==> config.mk <==
export PLATFORM = ihp-sg13g2
export DESIGN_NAME = st_width_adapter_32_to_8
export DESIGN_NICKNAME = d
export VERILOG_FILES = /design/src/rtl/st_width_adapter_32_to_8.sv
export SDC_FILE = /design/constraint.sdc
export NUM_CORES = 1
export LEC_CHECK = 0
export ABC_AREA = 1
export BUFFER_PORTS_ARGS = -buffer_cell sg13g2_buf_2
export CAP_MARGIN = 20
export CORE_MARGIN = 30
export CORE_UTILIZATION = 49
export CTS_BUF_LIST = sg13g2_buf_2 sg13g2_buf_4 sg13g2_buf_8
export DETAILED_ROUTE_END_ITERATION = 7
export PLACE_DENSITY = 0.78
export SLEW_MARGIN = 5
export SYNTH_ARGS = -nofsm -noshare
export SYNTH_HDL_FRONTEND = slang
export SYNTH_SLANG_ARGS = --single-unit
export TNS_END_PERCENT = 5
==> constraint.sdc <==
create_clock -name clk -period 0.9 [get_ports clk]
set_input_delay 0.045 -clock clk [delete_from_list [all_inputs] [get_ports clk]]
set_output_delay 0.045 -clock clk [all_outputs]
set_load 0.01 [all_outputs]
==> src/rtl/st_width_adapter_32_to_8.sv <==
// Streaming width adapter: one 32-bit word in, up to four 8-bit symbols out, MSB symbol first.
// Optional error pass-through is enabled with `define ST_WIDTH_ADAPTER_ERROR_EN.
module st_width_adapter_32_to_8 (
    input  logic        clk,
    input  logic        reset_n,
    input  logic [31:0] in_data,
    input  logic        in_valid,
    output logic        in_ready,
    input  logic        in_startofpacket,
    input  logic        in_endofpacket,
    input  logic [1:0]  in_empty,
`ifdef ST_WIDTH_ADAPTER_ERROR_EN
    input  logic        in_error,
    output logic        out_error,
`endif
    output logic [7:0]  out_data,
    output logic        out_valid,
    input  logic        out_ready,
    output logic        out_startofpacket,
    output logic        out_endofpacket,
    output logic        state_address,
    output logic [1:0]  state_writedata,
    output logic        state_write,
    input  logic        state_waitrequest
);

    logic [31:0] data_r;
    logic        sop_r;
    logic        eop_r;
    logic [1:0]  last_r;
    logic        valid_r;
    logic [1:0]  byte_idx;

    logic        stall;
    logic        at_last;
    logic        accept;
    logic        emit;
    logic        valid_nxt;
    logic [1:0]  byte_idx_nxt;

    assign stall     = state_waitrequest;
    assign at_last   = (byte_idx == last_r);

    // Reload is allowed in the same cycle the final byte leaves, so words stream without bubbles.
    assign in_ready  = !stall && (!valid_r || (out_ready && at_last));
    assign out_valid = valid_r && !stall;
    assign accept    = in_valid && in_ready;
    assign emit      = out_valid && out_ready;

    always_comb begin
        valid_nxt    = valid_r;
        byte_idx_nxt = byte_idx;
        if (accept) begin
            valid_nxt    = 1'b1;
            byte_idx_nxt = 2'd0;
        end else if (emit) begin
            if (!at_last) begin
                byte_idx_nxt = byte_idx + 2'd1;
            end else begin
                valid_nxt = 1'b0;
            end
        end
    end

    always_comb begin
        out_data = data_r[31:24];
        case (byte_idx)
            2'd0:    out_data = data_r[31:24];
            2'd1:    out_data = data_r[23:16];
            2'd2:    out_data = data_r[15:8];
            default: out_data = data_r[7:0];
        endcase
    end

    assign out_startofpacket = sop_r && (byte_idx == 2'd0);
    assign out_endofpacket   = eop_r && at_last;

    // byte_idx is mirrored into the external state RAM on every change; a stall never changes it.
    assign state_address   = 1'b0;
    assign state_writedata = byte_idx_nxt;
    assign state_write     = (byte_idx_nxt != byte_idx);

    always_ff @(posedge clk or negedge reset_n) begin
        if (!reset_n) begin
            data_r   <= 32'd0;
            sop_r    <= 1'b0;
            eop_r    <= 1'b0;
            last_r   <= 2'd0;
            valid_r  <= 1'b0;
            byte_idx <= 2'd0;
        end else begin
            valid_r  <= valid_nxt;
            byte_idx <= byte_idx_nxt;
            if (accept) begin
                data_r <= in_data;
                sop_r  <= in_startofpacket;
                eop_r  <= in_endofpacket;
                last_r <= in_endofpacket ? (2'd3 - in_empty) : 2'd3;
            end
        end
    end

`ifdef ST_WIDTH_ADAPTER_ERROR_EN
    logic error_r;

    always_ff @(posedge clk or negedge reset_n) begin
        if (!reset_n) begin
            error_r <= 1'b0;
        end else if (accept) begin
            error_r <= in_error;
        end
    end

    assign out_error = error_r && out_valid;
`endif

endmodule

==> results.yml, run 1 <==
outcome:
  outcome: "finished with violations"
  violations: "negative setup slack"
sta:
  finalSetupTns_ns: -10.04
  fmax_ghz: 0.852
  fin_skew_ns: 0.00573
  hold_viol: 0
  worst_pin_slew_ns: 0.234
  drv_fanout: 0
  rsz0062_at_grt: "yes"
  relSlewSlack_pct: 90.7
  slew_violations: 0
  worst_slack_ns: -0.274
  fin_crit_ns: 1.17
  setup_viol: 50
  fin_crit_sh_pct: 130
synthesis:
  syn_nets: 270
  synth_warnings: 1
  synth_cell_types: 17
  netlist_top_cells_area: "dfrbpq_1, nand2_1, nand4_1"
  netlist_area_um2: 3540
  yosysSeqAreaShare_pct: 53.9
  syn-instance-count: 229
  synth-seq-cells: 39
  yosysTopAreaCellShare_pct: 53.9
  synth_top_area_cell: "dfrbpq_1"
  avgSynthCellArea_um2: 15.5
route:
  ant_nets: 0
  wl_per_cell_um: 25.6
  routed-wl-metal4_um: 309
  vias: 2049
  wl_um: 9220
  drc_errors: 0
  routed_via_density: 5.68
  metal3_length_um: 3550
  drt-initial-drc-count: 120
  drt-pass1-iter-count: 4
  wl_metal2_um: 5360
cells_and_area:
  ff_latch_area_um2: 1910
  final_net_count: 403
  area_growth_syn_to_layout_pct: 45.3
  final_area_um2: 5150
  fillers: 325
  multi_input_comb_area_um2: 1460
  post_route_cells_drive_above_1_share_pct: 28.5
  antennaDiodeCount: 0
setup_path:
  critPathCaptureType: "primary output"
  rr_worst_depth: 10
  cp.arrival_ns: 1.13
  r2r_slack_ns: -0.26
  path_class: "reg -> out"
  start_kind: "flop"
  worst_path_largest_cell_delay_ns: 0.20
  slowest_stage: "dfrbpq_1"
  worstPathRequired_ns: 0.85
  path_max_fanout: 3
  worstPathCellList: "xnor2_1, nand3_1, nand2_2, nand3_1, buf_4, nor2b_2, buf_2"
  worst-path-buf-inv: 2
  reg2reg_from: "last_r[0]$_DFFE_PN0P_"
  cp_common_cell: "nand3_1"
  crit_family: "simple AND/OR/NAND/NOR gates"
  reg2reg_to: "data_r[19]$_DFFE_PN0P_"
grt:
  track_usage_pct: 5.86
  grt_pass1_vias: 2039
  grt_overflow_total: 0
  antenna_found_initial: 0
  grt_max_degree: 9
  grt_pass1_wl_um: 13700
worst_hold_path:
  worstHoldPathType: "in -> reg"
  hp-start: "in_data[31]"
  holdPathStages: 3
  min_to: "data_r[31]$_DFFE_PN0P_"
placement:
  gp_congestion: 0.506
  dpl_cell_area_um2: 4430
  place.port_buffers: 55
  hpwl_um: 6890
floorplan:
  io_pins: 57
  core-area_um2: 7030
  die_h_um: 145
  tap-cell-count: 0
  initial_core_util_pct: 50.4
  rows: 22
  die_x_um: 145
  dieArea_um2: 21000
run:
  drv_cap: 0
clock_tree:
  cts_root_buf: "buf_4"
  cts_buffer_depth: 2
  cts.clk_slew.worst_paths_ns: 0.04
  cts_sinks: 39
  clk_latency_ns: 0.23
  cts_buffers: 9
  htree_levels: 3
  cts_tree: "done"
power_and_ir_drop:
  vdd_ir_drop_max_mv: 19.3
  pwr_density_cell_nw_per_um2: 1360
  cellLeakagePower_nw: 159
==> report_power, final <==
part | internal (mW) | total (mW) | switching (mW)
Sequential | 3.44 | 3.72 | 0.280
Combinational | 1.28 | 2.52 | 1.24
Clock | 0.369 | 0.746 | 0.376
Total | 5.08 | 6.98 | 1.90
==> synthesized netlist by cell type <==
| cell type | instances |
|---|---|
| a21oi_1 | 1 |
| a22oi_1 | 9 |
| and2_1 | 1 |
| buf_1 | 11 |
| buf_2 | 4 |
| buf_4 | 2 |
| buf_8 | 1 |
| dfrbpq_1 | 39 |
| inv_1 | 6 |
| nand2_1 | 95 |
| nand3_1 | 9 |
| nand4_1 | 37 |
| nor2_1 | 4 |
| nor2b_1 | 4 |
| o21ai_1 | 1 |
| tielo | 1 |
| xnor2_1 | 4 |
==> worst reg2reg max path, stage by stage (launching register included) <==
cell      delay [ns]
dfrbpq_1        0.20
xnor2_1         0.11
nand3_1         0.12
nand2_2         0.07
nand3_1         0.12
buf_4           0.11
buf_1           0.07
buf_8           0.08
buf_8           0.08
nand2_1         0.03
nand2_1         0.05
==> registers in the layout, summed over array words and instances (netlist names) <==
signal,flops
data_r,32
byte_idx,2
last_r,2
eop_r,1
sop_r,1
valid_r,1
==> stage by stage <==
stage	std cells	util [%]	setup WS [ns]	hold slack [ns]	power [mW]
2_1_floorplan	229	-	-0.0872	0.133	4.81
4_1_cts	356	71.8	-0.233	0.00304	6.91
3_3_place_gp	316	63.0	-0.0330	0.226	5.91
6_report	361	73.2	-0.274	0.00228	6.98
5_1_grt	361	73.2	-0.387	-0.00255	7.38
3_5_place_dp	316	63.0	-0.0907	0.226	5.98
==> cells in the final DEF (no fill, tap or decap), types with 5 or more instances in the layout <==
master / Yosys / final
a22oi_1: 9 / 9
buf_1: 11 / 33
buf_2: 4 / 63
buf_4: 2 / 16
buf_8: 1 / 10
dfrbpq_1: 39 / 38
dlygate4sd3_1: 0 / 27
inv_1: 6 / 5
nand2_1: 95 / 89
nand2_2: 0 / 6
nand3_1: 9 / 9
nand4_1: 37 / 37
==> what timing repair did <==
item	in CTS	in global routing
endpoints found under the setup margin	51	53
resized for setup	13	9
gates cloned	0	0
hold buffers	24	3
setup buffers	6	2
pin swaps	1	3
endpoints found under the hold margin	24	3
==> cells by family after synthesis <==
| group | share of synthesized area, % |
|---|---|
| AO/OA/AOI/OAI | 3.27 |
| flip-flops | 53.9 |
| other | 0.205 |
| XOR/XNOR | 1.64 |
| buffers and inverters | 5.69 |
| AND/OR/NAND/NOR | 35.2 |
==> how the worst max path moves through the flow <==
stage / start / endpoint / slack [ns] / cells after the start
3_5_place_dp: byte_idx[0]$_DFF_PN0_ / data_r[31]$_DFFE_PN0P_ / -0.09 / 7
3_3_place_gp: byte_idx[1]$_DFF_PN0_ / data_r[31]$_DFFE_PN0P_ / -0.03 / 7
5_1_grt: last_r[0]$_DFFE_PN0P_ / state_writedata[1] / -0.39 / 7
6_report: last_r[0]$_DFFE_PN0P_ / state_writedata[1] / -0.27 / 7
2_1_floorplan: byte_idx[1]$_DFF_PN0_ / byte_idx[1]$_DFF_PN0_ / -0.09 / 8
4_1_cts: byte_idx[0]$_DFF_PN0_ / state_writedata[1] / -0.23 / 7
==> cell type report <==
cell class / instances / share of cell area (%)
clock buffers: 9 / 2.54
clock inverters: 1 / 0.106
inverters: 6 / 0.705
multi-input cells: 165 / 28.5
flip-flops and latches: 39 / 37.2
tie cells: 1 / 0.141
repair buffers: 140 / 30.9
==> per-layer routing <==
layer   GRT usage (%)  share of wire [%]  up-vias
Metal1              -                  -     1076
Metal3           8.14                 39       48
Metal2           16.1                 58      925
Metal5              0                  0        -
Metal4          0.190                3.3        0
No activity file was read; power rests on OpenSTA's default activity.
==> run 2: changes to the inputs <==
==> constraint.sdc (replaced) <==
create_clock -name clk -period 0.9 [get_ports clk]
set_input_delay 0.045 -clock clk [delete_from_list [all_inputs] [get_ports clk]]
set_output_delay 0.045 -clock clk [all_outputs]
set_load 0.005 [all_outputs]
==> run 2 against run 1 <==
  * The run still ends with negative setup slack unresolved
  * Die area unchanged
  * Core utilization increased by 0.26 points
  * Cell area rose by 0.35%
  * Largest power group unchanged
  * Sequential share of layout area is 0.096 points lower
  * Register-to-register slack worse by 0.07 ns
==> results.yml, run 2 (synthesized netlist as in run 1, its figures left out) <==
outcome:
  outcome: "finished with violations"
  violations: "negative setup slack"
clock_tree:
  cts_sinks: 39
  cts_tree: "done"
  cts_root_buf: "buf_4"
  cts_buffers: 9
  htree_levels: 3
  clk_latency_ns: 0.22
  cts_buffer_depth: 2
  cts.clk_slew.worst_paths_ns: 0.04
cells_and_area:
  layout_common_cells: "nand2_1, buf_2, nand4_1, dfrbpq_1, buf_1"
  fillers: 304
  largest_reg_flops: 32
  post_route_cells_drive_above_1_share_pct: 28.9
  finalNonFillerCells: 363
  multi_input_comb_area_um2: 1450
  ff_latch_area_um2: 1910
  antennaDiodeCount: 0
  final_common_cell: "nand2_1"
  area_growth_syn_to_layout_pct: 45.8
  largest-register: "data_r"
  reg.largest.list: "data_r x32, byte_idx x2, last_r x2"
  final_net_count: 405
  final_util_pct: 73.5
floorplan:
  io_pins: 57
  core-area_um2: 7030
  tap-cell-count: 0
  die_h_um: 145
  rows: 22
  dieArea_um2: 21000
  die_x_um: 145
  initial_core_util_pct: 50.4
route:
  wl_um: 9720
  drt-initial-drc-count: 123
  vias: 2060
  wl_metal2_um: 5110
  ant_nets: 0
  metal3_length_um: 3800
  routed_via_density: 5.67
  drc_errors: 0
  drt-pass1-iter-count: 4
  wl_per_cell_um: 26.8
  routed-wl-metal4_um: 776
setup_path:
  worstPathRequired_ns: 1.01
  reg2reg_from: "byte_idx[0]$_DFF_PN0_"
  start_kind: "flop"
  worst-path-buf-inv: 4
  worstPathCellList: "xnor2_1, nand3_1, nand2_2, nand3_1, buf_1, buf_1, buf_2, buf_4, nand2_1, nand2_1"
  critPathLaunch: "byte_idx[0]$_DFF_PN0_"
  critPathCaptureType: "flop"
  path_class: "reg -> reg"
  worst_path_largest_cell_delay_ns: 0.20
  crit_family: "simple AND/OR/NAND/NOR gates"
  path_max_fanout: 7
  cp.arrival_ns: 1.34
  slowest_stage: "dfrbpq_2"
sta:
  drv_fanout: 0
  slew_violations: 0
  fin_crit_ns: 1.23
  fin_skew_ns: 0.00363
  relSlewSlack_pct: 93.7
  rsz0062_at_grt: "yes"
  worst_pin_slew_ns: 0.157
  fin_crit_sh_pct: 136
  worst_slack_ns: -0.328
  hold_viol: 0
  fmax_ghz: 0.814
  setup_viol: 52
  hold_ws_ns: 0.00817
grt:
  track_usage_pct: 6.01
  antenna_found_initial: 0
  grt_overflow_total: 0
  grt_max_degree: 9
  grt_pass1_vias: 2093
  grt_pass1_wl_um: 14000
run:
  drv_cap: 0
worst_hold_path:
  hp-start: "in_data[24]"
  worstHoldPathType: "in -> reg"
power_and_ir_drop:
  cellLeakagePower_nw: 161
  pwr_density_cell_nw_per_um2: 1360
  vdd_ir_drop_max_mv: 26.8
placement:
  gp_congestion: 0.505
  dpl.cell_count: 317
  place.port_buffers: 55
  hpwl_um: 6960
## run 2: cell types whose count changed in the layout (fill, tap and decap cells not counted), moves of 2 or more
cell,change
buf_4,-2
nor2_1,+2
nand2_2,-2
buf_2,+6
nand2_1,+2
buf_1,-3
nor2_2,-2
## run 2: final cells by class
cell class,instances,area share (%)
clock buffer,9,2.53
clock inverter,1,0.105
inverter,6,0.773
multi-input combinational,165,28.1
sequential,39,37.1
tie,1,0.141
timing repair buffer,142,31.3
## run 2: per-stage QoR
stage | setup slack [ns] | TNS, ns | power (mW) | cell area (µm²)
3_3_place_gp | -0.0640 | -1.89 | 5.81 | 4410
3_5_place_dp | -0.287 | -5.91 | 5.90 | 4420
6_report | -0.328 | -13.34 | 7.01 | 5160
2_1_floorplan | -0.0743 | -1.45 | 4.73 | 3550
4_1_cts | -0.214 | -7.47 | 6.90 | 5020
5_1_grt | -0.400 | -17.27 | 7.35 | 5160
## run 2: final timing paths
path / slack, ns / cells past startpoint / endpoint
max: -0.33 / 10 / data_r[21]$_DFFE_PN0P_
min: 0.008 / 3 / data_r[24]$_DFFE_PN0P_
max reg2reg: -0.33 / 10 / data_r[21]$_DFFE_PN0P_
min reg2reg: 0.29 / 2 / data_r[31]$_DFFE_PN0P_
max in group asynchronous: 0.53 / 3 / data_r[1]$_DFFE_PN0P_
min in group asynchronous: 0.08 / 1 / sop_r$_DFFE_PN0P_
## run 2: power breakdown
part	internal, mW	switching, mW
clock	0.369	0.364
sequential	3.44	0.279
combinational	1.31	1.24
total	5.12	1.89
## run 2: timing repair
| action | 4_1_cts | 5_1_grt |
|---|---|---|
| hold buffers | 20 | 7 |
| endpoints found under the setup margin | 52 | 53 |
| setup buffers | 8 | 1 |
| resized for setup | 18 | 5 |
| hold endpoints to repair | 20 | 7 |
| pin swaps | 4 | 4 |
## run 2: per-layer routing
layer   global-route usage [%]  share of wire, %
Metal2                    15.6                53
Metal3                    8.68                39
Metal4                   0.677               8.0
Metal5                       0              0.31
## run 2: worst register-to-register path, stage by stage, from the launching register on
cell and delay, ns:
dfrbpq_2 0.20, xnor2_1 0.11, nand3_1 0.14, nand2_2 0.08, nand3_1 0.12, buf_1 0.10, buf_1 0.07, buf_2 0.09
buf_4 0.10, nand2_1 0.05, nand2_1 0.06
==> run 3: changes to the inputs <==
--- a/config.mk
+++ b/config.mk
@@ -5,11 +5,10 @@
 export SDC_FILE = /design/constraint.sdc
 export NUM_CORES = 1
 export LEC_CHECK = 0
-export ABC_AREA = 1
 export BUFFER_PORTS_ARGS = -buffer_cell sg13g2_buf_2
 export CAP_MARGIN = 20
 export CORE_MARGIN = 30
-export CORE_UTILIZATION = 49
+export CORE_UTILIZATION = 48
 export CTS_BUF_LIST = sg13g2_buf_2 sg13g2_buf_4 sg13g2_buf_8
 export DETAILED_ROUTE_END_ITERATION = 7
 export PLACE_DENSITY = 0.78
==> run 3 against run 2 <==
  * The flow still finishes with violations (negative setup slack)
  * Area after synthesis is 9.3% lower
  * Sequential power is 3% higher
  * Maximum frequency is 0.33% higher
  * Hold slack better by 0.0045 ns
  * Combinational power is 2% higher
  * Clock power is 23% higher
  * Flip-flop and latch count stayed put
  * Register-to-register slack better by 0.02 ns
  * Clock skew is 0.0033 ns higher
  * Sequential share of layout area is 4.3 points higher
  * Wire length is 24% lower
  * Clock-buffer cell count is 6 higher
  * Critical path type is now reg -> out
  * Largest power group unchanged
==> results.yml, run 3 <==
outcome:
  outcome: "finished with violations"
  violations: "negative setup slack"
sta:
  fmax_ghz: 0.817
  fin_crit_sh_pct: 136
  drv_fanout: 0
  relSlewSlack_pct: 91.1
  hold_ws_ns: 0.0126
  worst_pin_slew_ns: 0.224
  setup_viol: 52
  rsz0062_at_grt: "yes"
  hold_viol: 0
  slew_violations: 0
  fin_crit_ns: 1.22
  worst_slack_ns: -0.324
  fin_skew_ns: 0.00689
cells_and_area:
  ff_latch_area_um2: 1920
  post_route_cells_drive_above_1_share_pct: 41.5
  multi_input_comb_area_um2: 1210
  fillers: 266
  finalNonFillerCells: 234
  final_common_cell: "buf_2"
  final_util_pct: 71.9
  final_net_count: 270
  layout_common_cells: "buf_2, mux2_1, dfrbpq_1"
  largest_reg_flops: 32
  reg.largest.list: "data_r x32, byte_idx x2, last_r x2"
  largest-register: "data_r"
  area_growth_syn_to_layout_pct: 44.2
  antennaDiodeCount: 0
  final_area_um2: 4630
setup_path:
  worst_path_largest_cell_delay_ns: 0.19
  crit_family: "compound AO/OA/AOI/OAI gates"
  reg2reg_to: "data_r[14]$_DFFE_PN0P_"
  cp_common_cell: "buf_8"
  path_class: "reg -> out"
  worst-path-buf-inv: 3
  critPathCaptureType: "primary output"
  cp.arrival_ns: 1.18
  slowest_stage: "dfrbpq_2"
  reg2reg_from: "last_r[1]$_DFFE_PN0P_"
  path_max_fanout: 3
  start_kind: "flop"
  r2r_slack_ns: -0.31
  rr_worst_depth: 7
  worstPathRequired_ns: 0.85
  worstPathCellList: "xnor2_1, nand3_1, a21oi_2, buf_8, buf_8, a21o_1, buf_2"
power_and_ir_drop:
  p_int_mw: 5.72
  pwr_density_cell_nw_per_um2: 1580
  vdd_ir_drop_max_mv: 26.9
  cellLeakagePower_nw: 160
  clkPwrFrac_pct: 12.3
  power_frac_comb_pct: 35.5
  total_power_mw: 7.32
  p_seq_share_pct: 52.2
  power_switching_mw: 1.60
  power.share.switching_pct: 21.9
grt:
  grt_overflow_total: 0
  grt_max_degree: 9
  grt_pass1_wl_um: 10400
  antenna_found_initial: 0
  metal2_usage_pct: 11.0
  metal3_usage_pct: 8.60
  busiest_layer: "Metal2"
  track_usage_pct: 4.83
  grt_use_metal4_pct: 0
  grt_pass1_vias: 1478
worst_hold_path:
  min_to: "data_r[31]$_DFFE_PN0P_"
  holdPathStages: 2
  worstHoldPathType: "in -> reg"
  hp-start: "in_data[31]"
clock_tree:
  cts.clk_slew.worst_paths_ns: 0.04
  htree_levels: 3
  cts_buffer_depth: 2
  cts_root_buf: "buf_4"
  cts_tree: "done"
  cts_sinks: 39
  cts_buffers: 9
  clk_latency_ns: 0.23
synthesis:
  netlist_top_cells_area: "dfrbpq_1, mux2_1, mux4_1"
  netlist_area_um2: 3210
  avgSynthCellArea_um2: 27.5
  synth-seq-cells: 39
  yosysTopAreaCellShare_pct: 59.5
  ys_top_cells_by_count: "dfrbpq_1, mux2_1, mux4_1"
  synth_warnings: 1
  syn-instance-count: 117
  synth_top_area_cell: "dfrbpq_1"
  synth_cell_types: 20
  synth.most_common_cell: "dfrbpq_1"
  synth-main-ff-cell: "dfrbpq_1"
  yosysSeqAreaShare_pct: 59.5
  syn_nets: 158
route:
  drt-initial-drc-count: 49
  ant_nets: 0
  vias: 1329
  drc_errors: 0
  wl_um: 7350
  wl_per_cell_um: 31.4
  drt-pass1-iter-count: 4
  routed_via_density: 5.68
placement:
  dpl_cell_area_um2: 3910
  hpwl_um: 5590
  dpl.cell_count: 193
  place.port_buffers: 55
  gp_congestion: 0.524
floorplan:
  io_pins: 57
  die_h_um: 142
  die_x_um: 142
  initial_core_util_pct: 49.9
  dieArea_um2: 20100
  rows: 21
  core-area_um2: 6440
  tap-cell-count: 0
run:
  drv_cap: 0
-- run 3: per-stage QoR --
stage | setup TNS (ns) | worst slack [ns]
after floorplan | -3.08 | -0.116
after global placement | -3.50 | -0.103
after detailed placement | -4.31 | -0.134
after CTS | -10.06 | -0.287
after global routing | -14.87 | -0.408
final | -11.88 | -0.324
-- run 3: final cells by class --
class	instances	share of cell area, %
Clock buffer	15	4.00
Multi-Input combinational cell	67	26.2
Clock inverter	1	0.118
Timing Repair Buffer	108	27.8
Tie cell	1	0.157
Inverter	3	0.353
Sequential cell	39	41.4
-- run 3: worst max-delay path by stage --
stage,start,to,slack (ns),cells after the start
6_report,last_r[1]$_DFFE_PN0P_,state_write,-0.32,7
5_1_grt,last_r[1]$_DFFE_PN0P_,state_write,-0.41,7
4_1_cts,last_r[0]$_DFFE_PN0P_,state_write,-0.29,7
3_5_place_dp,byte_idx[1]$_DFF_PN0_,state_writedata[1],-0.13,6
3_3_place_gp,byte_idx[1]$_DFF_PN0_,data_r[9]$_DFFE_PN0P_,-0.10,6
2_1_floorplan,byte_idx[1]$_DFF_PN0_,last_r[0]$_DFFE_PN0P_,-0.12,6
-- run 3: worst register-to-register path, stage delays in order (launching register included) --
cell,delay [ns]
dfrbpq_2,0.19
xnor2_1,0.11
nand3_1,0.17
a21oi_2,0.15
buf_8,0.11
buf_1,0.10
buf_8,0.11
mux2_1,0.16
-- run 3: power by group through the flow --
stage               combinational, mW  sequential [mW]  clock [mW]
detailed placement               2.28             3.84           0
CTS                              2.50             3.81       0.913
finish                           2.60             3.83       0.900
floorplan                        1.45             3.74           0
global route                     2.79             3.89       0.989
global placement                 2.21             3.81           0
-- run 3: what timing repair did --
action,4_1_cts,5_1_grt
setup buffers,6,1
pin swaps,4,7
endpoints found under the setup margin,52,52
endpoints found under the hold margin,1,17
hold buffers,1,17
resized for setup,17,8
-- run 3: cell families after synthesis --
family | after synthesis | synth area share, %
simple gates | 14 | 3.84
buf+inv | 10 | 3.22
mux | 44 | 29.8
compound gates | 6 | 2.09
other cells | 1 | 0.226
flops | 39 | 59.5
xor+xnor | 3 | 1.36
-- run 3: metal layers --
layer   wire [µm]  share of wire [%]
Metal5          0                  0
Metal4         14               0.19
Metal3       3500                 48
Metal2       3840                 52
